--- src/rtl/regfile_writeback_arbiter.sv ---
// Write-port arbiter for the 32x32 register file: ALU results win, LSU results are queued.
// Optional forwarding of pending writes to decode when REGWB_FWD_EN is defined.
module regfile_writeback_arbiter #(
  parameter int unsigned DEPTH = 4,
  parameter int unsigned XLEN  = 32,
  parameter int unsigned AW    = 5
) (
  input  logic                    clk,
  input  logic                    rst_n,
  input  logic                    alu_we,
  input  logic [AW-1:0]           alu_rd,
  input  logic [XLEN-1:0]         alu_data,
  input  logic                    lsu_valid,
  output logic                    lsu_ready,
  input  logic [AW-1:0]           lsu_rd,
  input  logic [XLEN-1:0]         lsu_data,
  output logic                    RegWrite,
  output logic [AW-1:0]           rd,
  output logic [XLEN-1:0]         WriteData,
  input  logic [AW-1:0]           rs1,
  input  logic [AW-1:0]           rs2,
  input  logic [AW-1:0]           chk_rd,
  output logic                    hazard,
  output logic [$clog2(DEPTH):0]  fifo_count,
  output logic                    fwd1_valid,
  output logic                    fwd2_valid,
  output logic [XLEN-1:0]         fwd1_data,
  output logic [XLEN-1:0]         fwd2_data
);
  localparam int unsigned PW = $clog2(DEPTH);
  localparam int unsigned CW = PW + 1;

  logic [AW-1:0]   rd_mem_q   [DEPTH];
  logic [XLEN-1:0] data_mem_q [DEPTH];

  logic            regwrite_q, regwrite_d;
  logic [AW-1:0]   rd_q, rd_d;
  logic [XLEN-1:0] wdata_q, wdata_d;
  logic [PW-1:0]   wr_ptr_q, wr_ptr_d, rd_ptr_q, rd_ptr_d;
  logic [CW-1:0]   count_q, count_d;

  logic alu_sel, fifo_sel, byp_sel, lsu_acc, push;
  logic hit1, hit2, hitc;
`ifdef REGWB_FWD_EN
  logic [XLEN-1:0] f1d, f2d;
`endif

  assign lsu_ready  = (count_q < CW'(DEPTH));
  assign RegWrite   = regwrite_q;
  assign rd         = rd_q;
  assign WriteData  = wdata_q;
  assign fifo_count = count_q;

  // Source selection and FIFO bookkeeping; ALU > FIFO head > LSU bypass
  always_comb begin
    alu_sel    = alu_we && (alu_rd != '0);
    fifo_sel   = !alu_sel && (count_q != '0);
    lsu_acc    = lsu_valid && lsu_ready;
    byp_sel    = !alu_sel && (count_q == '0) && lsu_acc && (lsu_rd != '0);
    push       = lsu_acc && (lsu_rd != '0) && !byp_sel;
    regwrite_d = alu_sel || fifo_sel || byp_sel;
    rd_d       = rd_q;
    wdata_d    = wdata_q;
    if (alu_sel) begin
      rd_d    = alu_rd;
      wdata_d = alu_data;
    end else if (fifo_sel) begin
      rd_d    = rd_mem_q[rd_ptr_q];
      wdata_d = data_mem_q[rd_ptr_q];
    end else if (byp_sel) begin
      rd_d    = lsu_rd;
      wdata_d = lsu_data;
    end
    wr_ptr_d = push ? wr_ptr_q + PW'(1) : wr_ptr_q;
    rd_ptr_d = fifo_sel ? rd_ptr_q + PW'(1) : rd_ptr_q;
    count_d  = count_q + CW'(push) - CW'(fifo_sel);
  end

  always_ff @(posedge clk or negedge rst_n) begin
    if (!rst_n) begin
      regwrite_q <= 1'b0;
      rd_q       <= '0;
      wdata_q    <= '0;
      wr_ptr_q   <= '0;
      rd_ptr_q   <= '0;
      count_q    <= '0;
    end else begin
      regwrite_q <= regwrite_d;
      rd_q       <= rd_d;
      wdata_q    <= wdata_d;
      wr_ptr_q   <= wr_ptr_d;
      rd_ptr_q   <= rd_ptr_d;
      count_q    <= count_d;
    end
  end

  // Entry storage needs no reset: validity is tracked by count/pointers
  always_ff @(posedge clk) begin
    if (push) begin
      rd_mem_q[wr_ptr_q]   <= lsu_rd;
      data_mem_q[wr_ptr_q] <= lsu_data;
    end
  end

  // Pending-write search: output reg first, then FIFO head->tail so the youngest match wins
  always_comb begin
    logic [PW-1:0] idx;
    hit1 = 1'b0;
    hit2 = 1'b0;
    hitc = 1'b0;
    idx  = '0;
`ifdef REGWB_FWD_EN
    f1d = '0;
    f2d = '0;
`endif
    if (regwrite_q) begin
      if (rd_q == rs1) begin
        hit1 = 1'b1;
`ifdef REGWB_FWD_EN
        f1d = wdata_q;
`endif
      end
      if (rd_q == rs2) begin
        hit2 = 1'b1;
`ifdef REGWB_FWD_EN
        f2d = wdata_q;
`endif
      end
      if (rd_q == chk_rd) hitc = 1'b1;
    end
    for (int unsigned i = 0; i < DEPTH; i++) begin
      idx = rd_ptr_q + PW'(i);
      if (CW'(i) < count_q) begin
        if (rd_mem_q[idx] == rs1) begin
          hit1 = 1'b1;
`ifdef REGWB_FWD_EN
          f1d = data_mem_q[idx];
`endif
        end
        if (rd_mem_q[idx] == rs2) begin
          hit2 = 1'b1;
`ifdef REGWB_FWD_EN
          f2d = data_mem_q[idx];
`endif
        end
        if (rd_mem_q[idx] == chk_rd) hitc = 1'b1;
      end
    end
    hit1 = hit1 && (rs1 != '0);
    hit2 = hit2 && (rs2 != '0);
    hitc = hitc && (chk_rd != '0);
  end

`ifdef REGWB_FWD_EN
  assign fwd1_valid = hit1;
  assign fwd2_valid = hit2;
  assign fwd1_data  = hit1 ? f1d : '0;
  assign fwd2_data  = hit2 ? f2d : '0;
  assign hazard     = hitc;
`else
  assign fwd1_valid = 1'b0;
  assign fwd2_valid = 1'b0;
  assign fwd1_data  = '0;
  assign fwd2_data  = '0;
  assign hazard     = hit1 || hit2 || hitc;
`endif

endmodule

--- config.mk ---
export PLATFORM = ihp-sg13g2
export DESIGN_NAME = regfile_writeback_arbiter
export DESIGN_NICKNAME = d
export VERILOG_FILES = /design/src/rtl/regfile_writeback_arbiter.sv
export SDC_FILE = /design/constraint.sdc
export NUM_CORES = 1
export LEC_CHECK = 0
export BUFFER_PORTS_ARGS = -buffer_cell sg13g2_buf_2
export CAP_MARGIN = 20
export CORE_MARGIN = 20
export CORE_UTILIZATION = 28
export DETAILED_ROUTE_END_ITERATION = 10
export PLACE_DENSITY = 0.5
export SETUP_SLACK_MARGIN = 0.3
export SKIP_LAST_GASP = 1
export SYNTH_ARGS = -nofsm -noshare
export SYNTH_HDL_FRONTEND = slang
export SYNTH_SLANG_ARGS = --single-unit
--- constraint.sdc ---
create_clock -name clk -period 2.1 [get_ports clk]
set_input_delay 0.21 -clock clk [delete_from_list [all_inputs] [get_ports clk]]
set_output_delay 0.21 -clock clk [all_outputs]
set_load 0.03 [all_outputs]
Word level (Yosys, flattened, before mapping)
Memory sizes are Yosys's and may differ from the RTL's.
Cells that the tools add are included.
{"block": "totals", "wordCells": 97, "output_inout_bits": 109, "ff_bits": 45, "ram_bits": 148, "mem_count": 2}
{"block": "classes", "eq_ne": 15, "muxes": 38, "reduce_logical": 25, "add_sub_neg": 6, "magnitude_cmp": 5}
{"name": "data_mem_q", "words": 4, "word_bits": 32, "rd": 1, "rd_ports_with_merged_regs": 0, "wr": 1, "line": "34", "text": "logic [XLEN-1:0] data_mem_q [DEPTH];"}
{"name": "rd_mem_q", "words": 4, "word_bits": 5, "rd": 4, "rd_ports_with_merged_regs": 0, "wr": 1, "line": "33", "text": "logic [AW-1:0] rd_mem_q [DEPTH];"}
{"operator": "32-bit 2-to-1 mux", "count": 3}
{"operator": "5-bit == test", "count": 15}
{"operator": "1-bit 2-to-1 mux", "count": 32}
{"operator": "5-bit nonzero test", "count": 5}
{"operator": "5-bit 2-to-1 mux", "count": 3}
{"operator": "1-bit logical AND", "count": 11}
{"operator": "1-bit by 3-bit < comparator with 1-bit output, first input constant", "count": 2}
{"operator": "2-bit by 3-bit < comparator with 1-bit output, first input constant", "count": 2}
{"operator": "3-bit nonzero test", "count": 2}
{"operator": "2-bit by 1-bit adder with 2-bit output, second input constant", "count": 2}
{"operator": "2-bit adder, second input constant", "count": 2}
{"operator": "1-bit logical OR", "count": 4}
{"operator": "3-bit by 1-bit adder with 3-bit output", "count": 1}
{"operator": "3-bit logical NOT", "count": 1}
{"operator": "3-bit < comparator, second input constant", "count": 1}
{"operator": "3-bit by 1-bit subtractor with 3-bit output", "count": 1}
{"operator": "1-bit logical NOT", "count": 2}

Longest topological paths before layout
Gate-level depths: netlist of the first run.
{"block": "depth", "depth_word": 14, "depth_mapped": 11}

Worst setup path before layout of the first run
Ideal clock, no wire load.
{"block": "synth_path", "path_kind": "reg-to-output", "from": "reg rd_ptr_q[0]", "to": "out hazard", "slack_ns": 0.635, "t_required_ns": 1.890, "stages_incl_launch_ff": 9, "t_arrival_ns": 1.255, "cell_sequence": "dfrbpq_1 > buf_16 > buf_16 > mux4_1 > xor2_1 > nor4_1 > a22oi_1 > a22oi_1 > or3_1"}
{"block": "synth_via", "elab_chain_cells": 13, "elab_cells_between_ends": 45, "cone_classes": "add/sub (3); eq/ne (12); mux (24); reduce/logical (5); memory (1)"}
{"item": "start: declaration", "line": "39", "text": "logic [PW-1:0] wr_ptr_q, wr_ptr_d, rd_ptr_q, rd_ptr_d;"}
{"item": "start signal: assignment", "line": "92", "text": "rd_ptr_q <= rd_ptr_d;"}
{"item": "memory 4 x 5 bit (*)"}
{"item": "5-bit == test (on tied branches)", "line": "134, 140"}
{"item": "1-bit 2-to-1 mux (on tied branches)", "line": "134, 140"}
{"item": "1-bit 2-to-1 mux", "line": "133", "text": "if (CW'(i) < count_q) begin"}
{"item": "1-bit 2-to-1 mux (on tied branches)", "line": "134, 140"}
{"item": "1-bit 2-to-1 mux", "line": "133"}
{"item": "1-bit 2-to-1 mux (on tied branches)", "line": "134, 140"}
{"item": "1-bit 2-to-1 mux", "line": "133"}
{"item": "1-bit 2-to-1 mux (on tied branches)", "line": "134, 140"}
{"item": "1-bit 2-to-1 mux", "line": "133"}
{"item": "1-bit logical AND (on tied branches)", "line": "149, 150"}
{"item": "1-bit logical OR", "line": "165", "text": "assign hazard = hit1 || hit2 || hitc;"}
{"item": "1-bit logical OR (*)", "line": "165"}
{"item": "end: declaration", "line": "23", "text": "output logic hazard,"}
Every way passes the cells marked *; elsewhere a longest branch is shown, timed or not.

Worst setup path in the final report of the first run
Ends and elaborated chain as after synthesis.

==> results of run 1 <==
[cells in the final DEF (no fill, tap or decap), types with 9 or more instances in the layout]
cell type      netlist  final
buf_1               91     70
tielo                1     66
mux2_1             153    153
buf_2               17    153
nand4_1              9      9
xor2_1              30     30
xnor2_1             50     50
nor2_1              24     23
or3_1               15     15
tiehi                1    148
mux4_1              52     52
buf_8               22     45
nand2_1             55     55
nand3_1             24     24
dfrbpq_1           193    191
inv_1               21     22
buf_16               5     16
dlygate4sd3_1        0     13
a22oi_1             11     11
o21ai_1             52     52
a221oi_1            15     15
[routing by layer]
layer   vias up  wire length [um]  global-route usage, %
Metal4        0               569                      0
Metal5        -                 0                      0
Metal1     3863                 -                      -
Metal2     3288             20900                   13.4
Metal3       70             20500                   10.5
[flip-flops by register name (all words and copies together) (netlist names)]
name,flops
RegWrite,1
WriteData,32
data_mem_q,128
fifo_count,3
rd,5
rd_mem_q,20
rd_ptr_q,2
wr_ptr_q,2
[timing repair]
action,CTS,global route
setup buffers,6,13
resized for setup,7,12
pin swaps,1,14
endpoints found under the setup margin,2,18
gates cloned,0,0
endpoints found under the hold margin,12,1
hold buffers,12,1
[area by class of cell]
| type | instances | area (um^2) |
|---|---|---|
| inverters | 22 | 122 |
| clock inverters | 1 | 5.44 |
| flip-flops and latches | 193 | 9460 |
| multi-input cells | 537 | 8370 |
| tie cells | 214 | 1550 |
| clock buffers | 49 | 1500 |
| repair buffers | 254 | 2480 |
| fillers | 4396 | 45200 |
[worst register-to-register path, stage by stage, from the launching register on]
cell and delay [ns]:
dfrbpq_2 0.22, buf_1 0.09, buf_1 0.21, buf_1 0.36, mux4_1 0.31, nand2_1 0.04
nand3_1 0.12, o21ai_1 0.08, o21ai_1 0.07
[kinds of logic (layout without fill, tap and decap cells)]
logic type | after synthesis | after routing | synth area share [%]
compound gates | 88 | 88 | 4.66
xor+xnor | 80 | 80 | 5.95
buf+inv | 161 | 326 | 8.92
flops | 193 | 193 | 48.5
mux | 205 | 205 | 24.4
other cells | 2 | 214 | 0.0744
simple gates | 164 | 164 | 7.55
[power groups by stage]
stage	clock network (mW)	registers (mW)	logic [mW]
6_report	3.42	8.20	6.08
4_1_cts	3.48	8.23	5.96
3_5_place_dp	0	8.28	5.82
3_3_place_gp	0	8.27	5.80
5_1_grt	3.63	8.36	6.57
2_1_floorplan	0	8.31	4.41
[through the flow]
| stage | cell area (um^2) | std cells |
|---|---|---|
| final | 23500 | 1270 |
| after global routing | 23500 | 1270 |
| after CTS | 23300 | 1256 |
| after detailed placement | 21500 | 1188 |
| after global placement | 21500 | 1188 |
| after floorplan | 21000 | 1105 |
[path summary, 6_finish.rpt]
path                                                start                        end  cells after the start
worst min register to register  WriteData[16]$_DFFE_PN0P_  WriteData[16]$_DFFE_PN0P_                      2
worst max-delay path              rd_ptr_q[0]$_DFFE_PN0P_                     hazard                      9
max in group asynchronous                           rst_n  WriteData[16]$_DFFE_PN0P_                      3
worst min-delay path                         alu_data[29]  WriteData[29]$_DFFE_PN0P_                      3
min in group asynchronous                           rst_n          rd[4]$_DFFE_PN0P_                      1
worst max register to register    rd_ptr_q[1]$_DFFE_PN0P_  WriteData[31]$_DFFE_PN0P_                      8
==> flow_summary.ini, run 1 <==
[die]
rows = 69
start_util_pct = 28.4
die_area_um2 = 92400
die_h_um = 304
core_um2 = 68700
die_w_um = 304
io_pins = 202
tapCellCount = 0

[timing]
skew_ns = 0.00716
min_period_ns = 2.00
fmax_ghz = 0.501
relSlewSlack_pct = 84.9
slew_viol_final = 0
drv_fanout = 1
rsz0062_at_grt = true
setup_tns_ns = 0
hold_violations = 0
timing.hold.ws_ns = 0.0281
worst_slew_pin_slew_ns = 0.378
layout_setup_ws_ns = 0.105
setup_viol = 0
timing.final.crit_share_pct = 95.0

[flow_run]
maxCapViolCount = 0

[cts]
cts_buffers = 49
cts_num_sinks = 193
cts_tree = done
path_clk_slew_ns = 0.03
htreeDepth = 5
clockRootBuffer = buf_8
clockBufferDepth = 3
clk_latency_ns = 0.38

[routing]
drc = 0
dr.pass1.iters = 4
post_drt_wl_per_cell_um = 33.1
final_antenna_net_count = 0
dr_total_vias = 7221
vias_per_cell = 5.69
drt-total-wl_um = 42000
drtIter0Drc = 205

[synthesis]
synth-main-ff-cell = dfrbpq_1
postSynthAreaPerCell_um2 = 21.8
ys_seq_area_share_pct = 48.5
synth_top_area_share_pct = 48.5
synth_cells = 893
yosys_warnings = 1
ys_types = 36
synth.most_common_cell = dfrbpq_1
synth_top_area_cell = dfrbpq_1
synth_commonest_cells = dfrbpq_1 (193), mux2_1 (153), buf_1 (91), nand2_1 (55)
synth.area.top_cells = dfrbpq_1 (48%), mux2_1 (14%), mux4_1 (10%), xnor2_1 (3.7%), buf_1 (3.4%)
synth_area_um2 = 19500
synth-seq-cells = 193

[placed_design]
gp_congestion = 0.543
preCtsSetupSlack_ns = 0.226
numPortBuffers = 135
place_hpwl_um = 32500

[power_and_ir_drop]
p_comb_share_pct = 34.4
power_mw = 17.7
max-vdd-ir-drop_mv = 9.10
seqPwrFrac_pct = 46.3
switching_share_pct = 26.3
switchingPower_mw = 4.66
p_leak_nw = 2960
p_per_area_nw_per_um2 = 754
clockPowerShare_pct = 19.3
p_int_mw = 13.0

[worst_setup_path]
arrival_ns = 1.79
start_kind = flop
critPathTopFamily = simple AND/OR/NAND/NOR gates
slowest_delay_ns = 0.30
cp_num_buf_inv = 2
crit_path_cell_trace = buf_1, mux4_1, xnor2_1, nand4_1, nor3_1, nor3_1, a22oi_1, or3_1, buf_8
worstSetupPathType = reg -> out
ff2ff_setup_slack_ns = 0.47
critPathMaxFanout = 5
critPathRequiredTime_ns = 1.89
cp_slowest_cell = mux4_1
crit_top_cell = nor3_1
worstSetupEndpointType = output port

[hold_path]
min_path_type = in -> reg

[global_route]
grt_pass1_wl_um = 61900
grt_remaining_overflow = 0
grt_pass1_vias = 8024
antenna_found_initial = 0
grt_max_degree = 17
grt_usage_pct = 5.92

[outcome]
violations = fanout limit
status = finished with violations

[layout]
area_growth_pct = 20.4
drive_above_1_share_pct = 18.8
diodes = 0
finish.utilization_pct = 34.2
layout.nets = 1364
Note: power is estimated with default switching activity, not from simulation.
==> run 2: changes to the inputs <==
--- a/config.mk
+++ b/config.mk
@@ -10,6 +10,7 @@
 export CORE_MARGIN = 20
 export CORE_UTILIZATION = 28
 export DETAILED_ROUTE_END_ITERATION = 10
+export HOLD_SLACK_MARGIN = 0.12
 export PLACE_DENSITY = 0.5
 export SETUP_SLACK_MARGIN = 0.3
 export SKIP_LAST_GASP = 1
==> constraint.sdc (replaced) <==
create_clock -name clk -period 2.39 [get_ports clk]
set_input_delay 0.239 -clock clk [delete_from_list [all_inputs] [get_ports clk]]
set_output_delay 0.239 -clock clk [all_outputs]
set_load 0.03 [all_outputs]
==> run 2 against run 1 <==
  * Critical path depth rose by 1
  * Critical endpoint unchanged
  * Critical path type unchanged
  * Clock power is 12% lower
  * Sequential share of layout area fell by 1.4 points
  * Wire length rose by 1.6%
  * The run still ends with fanout limit unresolved
  * Hold slack better by 0.11 ns
==> flow_summary.ini, run 2 (synthesized netlist as in run 1, its figures left out) <==
[cts]
clockRootBuffer = buf_8
clk_latency_ns = 0.38
htreeDepth = 5
clockBufferDepth = 3
cts_buffers = 49
cts_tree = done
cts_num_sinks = 193
path_clk_slew_ns = 0.03

[timing]
worst_slew_pin_slew_ns = 0.367
hold_violations = 0
slew_viol_final = 0
setup_viol = 0
rsz0062_at_grt = true
timing.final.crit_share_pct = 85.3
timing.hold.ws_ns = 0.137
relSlewSlack_pct = 85.4
setup_tns_ns = 0
drv_fanout = 1
fmax_ghz = 0.490
skew_ns = 0.00954
min_period_ns = 2.04

[die]
core_um2 = 68700
io_pins = 202
tapCellCount = 0
die_h_um = 304
start_util_pct = 28.4
rows = 69
die_area_um2 = 92400
die_w_um = 304

[power_and_ir_drop]
max-vdd-ir-drop_mv = 6.47
p_leak_nw = 2940
p_per_area_nw_per_um2 = 643

[routing]
dr.pass1.iters = 4
post_drt_wl_per_cell_um = 32.2
drc = 0
wl_metal3_um = 20400
routedLengthmetal2_um = 21400
drt-total-wl_um = 42700
route.metal4.wl_um = 951
dr_total_vias = 7498
final_antenna_net_count = 0
drtIter0Drc = 228
vias_per_cell = 5.66

[outcome]
violations = fanout limit
status = finished with violations

[worst_setup_path]
r2r-start = rd_ptr_q[0]$_DFFE_PN0P_
start_kind = flop
worstSetupPathType = reg -> out
critPathLaunch = rd_ptr_q[0]$_DFFE_PN0P_
critPathRequiredTime_ns = 2.15
arrival_ns = 1.80
critPathMaxFanout = 8
worstSetupEndpointType = output port

[layout]
drive_above_1_share_pct = 16.6
top_register = data_mem_q
layout.nets = 1419
area_growth_pct = 24.6
layout_commonest_cell = dfrbpq_1
largest_reg_flops = 128
mostFrequentLayoutCells = dfrbpq_1 (191), mux2_1 (153), tiehi (148), buf_2 (143), buf_1 (84)
diodes = 0

[hold_path]
min_path_type = in -> reg
worstHoldStart = lsu_rd[1]

[global_route]
antenna_found_initial = 0
grt_usage_pct = 5.98
grt_remaining_overflow = 0
grt_max_degree = 17
grt_pass1_vias = 8301
grt_pass1_wl_um = 63700

[placed_design]
place_hpwl_um = 33000
gp_congestion = 0.542
numPortBuffers = 135

[flow_run]
maxCapViolCount = 0
==> run 2: cell count changes in the layout (fill, tap and decap cells not counted) <==
cell           previous run  this run
dlygate4sd3_1            13        74
nor3_1                    7         5
nor3_2                    8        10
nor2_1                   23        24
nor2_2                    2         1
buf_2                   153       143
buf_8                    45        40
buf_4                     6         1
buf_1                    70        84
==> run 2: cell type report <==
cell class              count  area, um^2
clock buffers              49        1500
clock inverters             1        5.44
fillers                  4304       44400
inverters                  22         122
multi-input cells         537        8380
flip-flops and latches    193        9460
tie cells                 214        1550
repair buffers            309        3290
==> run 2: what timing repair did <==
item,CTS,global route
hold endpoints to repair,172,0
setup buffers,6,6
cloned,0,0
hold buffers,74,0
pin swaps,0,8
setup endpoints to repair,1,1
gates resized for setup,12,13
==> run 2: worst paths after layout <==
path                                             endpoint  slack [ns]  cells past startpoint
worst min register to register   WriteData[0]$_DFFE_PN0P_        0.29                      2
min in group asynchronous              RegWrite$_DFF_PN0_        0.47                      2
max in group asynchronous       WriteData[19]$_DFFE_PN0P_        1.22                      5
worst min-delay path             rd_mem_q[3][1]$_DFFE_PP_        0.14                      2
worst max register to register   WriteData[7]$_DFFE_PN0P_        0.56                      6
worst max-delay path                               hazard        0.35                     10
==> run 2: stage by stage <==
stage | area [um^2] | setup slack [ns] | utilization (%) | power (mW) | std cells
4_1_cts | 24200 | 0.308 | 35.2 | 15.6 | 1319
5_1_grt | 24300 | 0.242 | 35.4 | 16.4 | 1325
6_report | 24300 | 0.350 | 35.4 | 15.6 | 1325
3_3_place_gp | 21300 | 0.409 | 31.0 | 12.3 | 1189
2_1_floorplan | 21000 | 0.896 | - | 11.2 | 1105
3_5_place_dp | 21300 | 0.396 | 31.0 | 12.3 | 1189
==> run 2: power breakdown <==
group          internal, mW  total, mW  switching [mW]
clock                  1.99       3.00            1.01
combinational          2.98       5.41            2.43
sequential             6.53       7.22           0.687
==> run 2: worst max-delay path, stage by stage (launching register included) <==
cell      delay (ns)
dfrbpq_2        0.23
buf_8           0.12
mux4_1          0.29
buf_1           0.10
xnor2_1         0.07
nand4_1         0.14
nor3_2          0.11
nor3_2          0.06
a22oi_1         0.09
or3_1           0.13
buf_8           0.09
==> run 2: routing by layer <==
| layer | part of all wire, % | global-route usage (%) |
|---|---|---|
| Metal2 | 50 | 13.7 |
| Metal3 | 48 | 10.4 |
| Metal4 | 2.2 | 0.193 |
| Metal5 | 0 | 0 |
==> run 3: changes to the inputs <==
--- a/config.mk
+++ b/config.mk
@@ -7,6 +7,7 @@
 export LEC_CHECK = 0
 export BUFFER_PORTS_ARGS = -buffer_cell sg13g2_buf_2
 export CAP_MARGIN = 20
+export CORE_ASPECT_RATIO = 1.75
 export CORE_MARGIN = 20
 export CORE_UTILIZATION = 28
 export DETAILED_ROUTE_END_ITERATION = 10
==> run 3 against run 2 <==
  * Non-clock buffer count decreased by 23
  * Highest routed layer unchanged
  * Total power increased by 8.3%
  * Wire length increased by 5.2%
  * Critical endpoint is now rd[2]$_DFFE_PN0P_
  * Largest cell class unchanged
  * The flow still finishes with violations (fanout limit)
  * Flip-flop and latch count unchanged
==> flow_summary.ini, run 3 (synthesized netlist as in run 1, its figures left out) <==
[layout]
seqCellArea_um2 = 9460
drive_above_1_share_pct = 17.2
multi_input_area_um2 = 8370
top_register = data_mem_q
layout_commonest_cell = dfrbpq_1
largest_reg_flops = 128
area_growth_pct = 25.5
mostFrequentLayoutCells = dfrbpq_1 (191), mux2_1 (153), buf_2 (149), tiehi (148), buf_1 (102)
fillers = 4289
stdcell_count = 1302
diodes = 0
layout.nets = 1396

[worst_setup_path]
r2r-start = rd_ptr_q[0]$_DFFE_PN0P_
start_kind = flop
critPathTopFamily = buffers and inverters
ff2ff_setup_slack_ns = 0.39
crit_top_cell = buf_1
worstSetupEndpointType = flop
critPathLaunch = rd_ptr_q[0]$_DFFE_PN0P_
cp.depth = 19
r2r_end = rd[2]$_DFFE_PN0P_
reg2regPathDepth = 19
slowest_delay_ns = 0.32
crit_path_cell_trace = buf_16, mux4_1, buf_1, buf_1, buf_1, buf_1, buf_1, buf_1, buf_1, buf_1, buf_1, buf_1, buf_1, buf_1, buf_1, buf_1, mux2_1, a22oi_1, a21oi_1
cp_slowest_cell = mux4_1
critPathMaxFanout = 8
critPathRequiredTime_ns = 2.56
arrival_ns = 2.18
worstSetupPathType = reg -> reg
worstSetupEndpoint = rd[2]$_DFFE_PN0P_
cp_num_buf_inv = 15

[timing]
hold_violations = 0
timing.final.crit_share_pct = 83.9
rsz0062_at_grt = true
relSlewSlack_pct = 80.2
fmax_ghz = 0.499
setup_viol = 0
timing.hold.ws_ns = 0.169
drv_fanout = 1
worst_slew_pin_slew_ns = 0.496
skew_ns = 0.00524
slew_viol_final = 0
setup_tns_ns = 0
min_period_ns = 2.00

[routing]
route.metal4.wl_um = 1190
dr_total_vias = 7557
vias_per_cell = 5.80
dr.pass1.iters = 4
routedLengthmetal2_um = 23300
drt-total-wl_um = 44900
final_antenna_net_count = 0
wl_metal3_um = 20400
drc = 0
post_drt_wl_per_cell_um = 34.5
drtIter0Drc = 304

[global_route]
grt_usage_pct = 6.30
grt_max_degree = 17
grt_remaining_overflow = 0
antenna_found_initial = 1
grt_pass1_vias = 8302
grt_pass1_wl_um = 65200

[die]
die_h_um = 389
rows = 91
start_util_pct = 28.5
die_area_um2 = 93200
die_w_um = 240
io_pins = 202
tapCellCount = 0
core_um2 = 68500

[power_and_ir_drop]
power_mw = 16.9
p_per_area_nw_per_um2 = 691
max-vdd-ir-drop_mv = 11.3
p_leak_nw = 2920

[outcome]
status = finished with violations
violations = fanout limit

[cts]
cts_num_sinks = 193
clockBufferDepth = 3
htreeDepth = 5
clk_latency_ns = 0.30
cts_tree = done
path_clk_slew_ns = 0.02
cts_buffers = 49
clockRootBuffer = buf_16

[placed_design]
numPortBuffers = 135
gp_congestion = 0.558
place_hpwl_um = 34300
post-place-cells = 1192

[flow_run]
maxCapViolCount = 0

[hold_path]
min_path_type = in -> async
-- run 3: cell types whose count changed in the layout (fill, tap and decap cells not counted), sizes merged --
| cell | delta |
|---|---|
| dlygate4sd3 | -46 |
| buf | +23 |
-- run 3: worst min path at each step --
stage / start / to / slack, ns / depth (start not counted)
global placement: WriteData[28]$_DFFE_PN0P_ / WriteData[28]$_DFFE_PN0P_ / 0.27 / 2
finish: rst_n / WriteData[2]$_DFFE_PN0P_ / 0.17 / 1
floorplan: data_mem_q[0][10]$_DFFE_PP_ / data_mem_q[0][10]$_DFFE_PP_ / 0.30 / 1
CTS: lsu_data[10] / data_mem_q[3][10]$_DFFE_PP_ / 0.12 / 2
detailed placement: WriteData[16]$_DFFE_PN0P_ / WriteData[16]$_DFFE_PN0P_ / 0.28 / 2
global route: rst_n / WriteData[2]$_DFFE_PN0P_ / 0.14 / 1
-- run 3: timing repair --
action / in CTS / in global routing
pin swaps: 1 / 13
endpoints found under the hold margin: 41 / 1
setup buffers: 3 / 29
hold buffers: 27 / 1
endpoints found under the setup margin: 1 / 1
gates resized for setup: 8 / 18
-- run 3: through the flow --
stage / worst slack, ns / utilization, % / cell area [um^2]
4_1_cts: 0.304 / 35.2 / 24100
5_1_grt: 0.259 / 35.7 / 24500
3_5_place_dp: 0.361 / 31.2 / 21400
2_1_floorplan: 0.896 / - / 21000
6_report: 0.385 / 35.7 / 24500
3_3_place_gp: 0.343 / 31.2 / 21400
-- run 3: power by group --
| group | internal, mW | switching, mW | total [mW] |
|---|---|---|---|
| registers | 6.54 | 0.697 | 7.24 |
| logic | 3.03 | 2.48 | 5.51 |
| clock network | 2.97 | 1.20 | 4.18 |
| total | 12.5 | 4.38 | 16.9 |
-- run 3: per-layer routing --
metal | part of all wire, % | up-vias | GRT usage (%)
Metal1 | - | 3943 | -
Metal4 | 2.6 | 0 | 0.156
Metal3 | 45 | 116 | 9.97
Metal2 | 52 | 3498 | 15.6
Metal5 | 0 | - | 0
-- run 3: final cells by class --
type                            count  area share (%)
Clock buffer                       49            9.08
Sequential cell                   193            38.6
Timing Repair Buffer              286            11.2
Clock inverter                      1          0.0222
Multi-Input combinational cell    537            34.2
Inverter                           22           0.497
Tie cell                          214            6.35
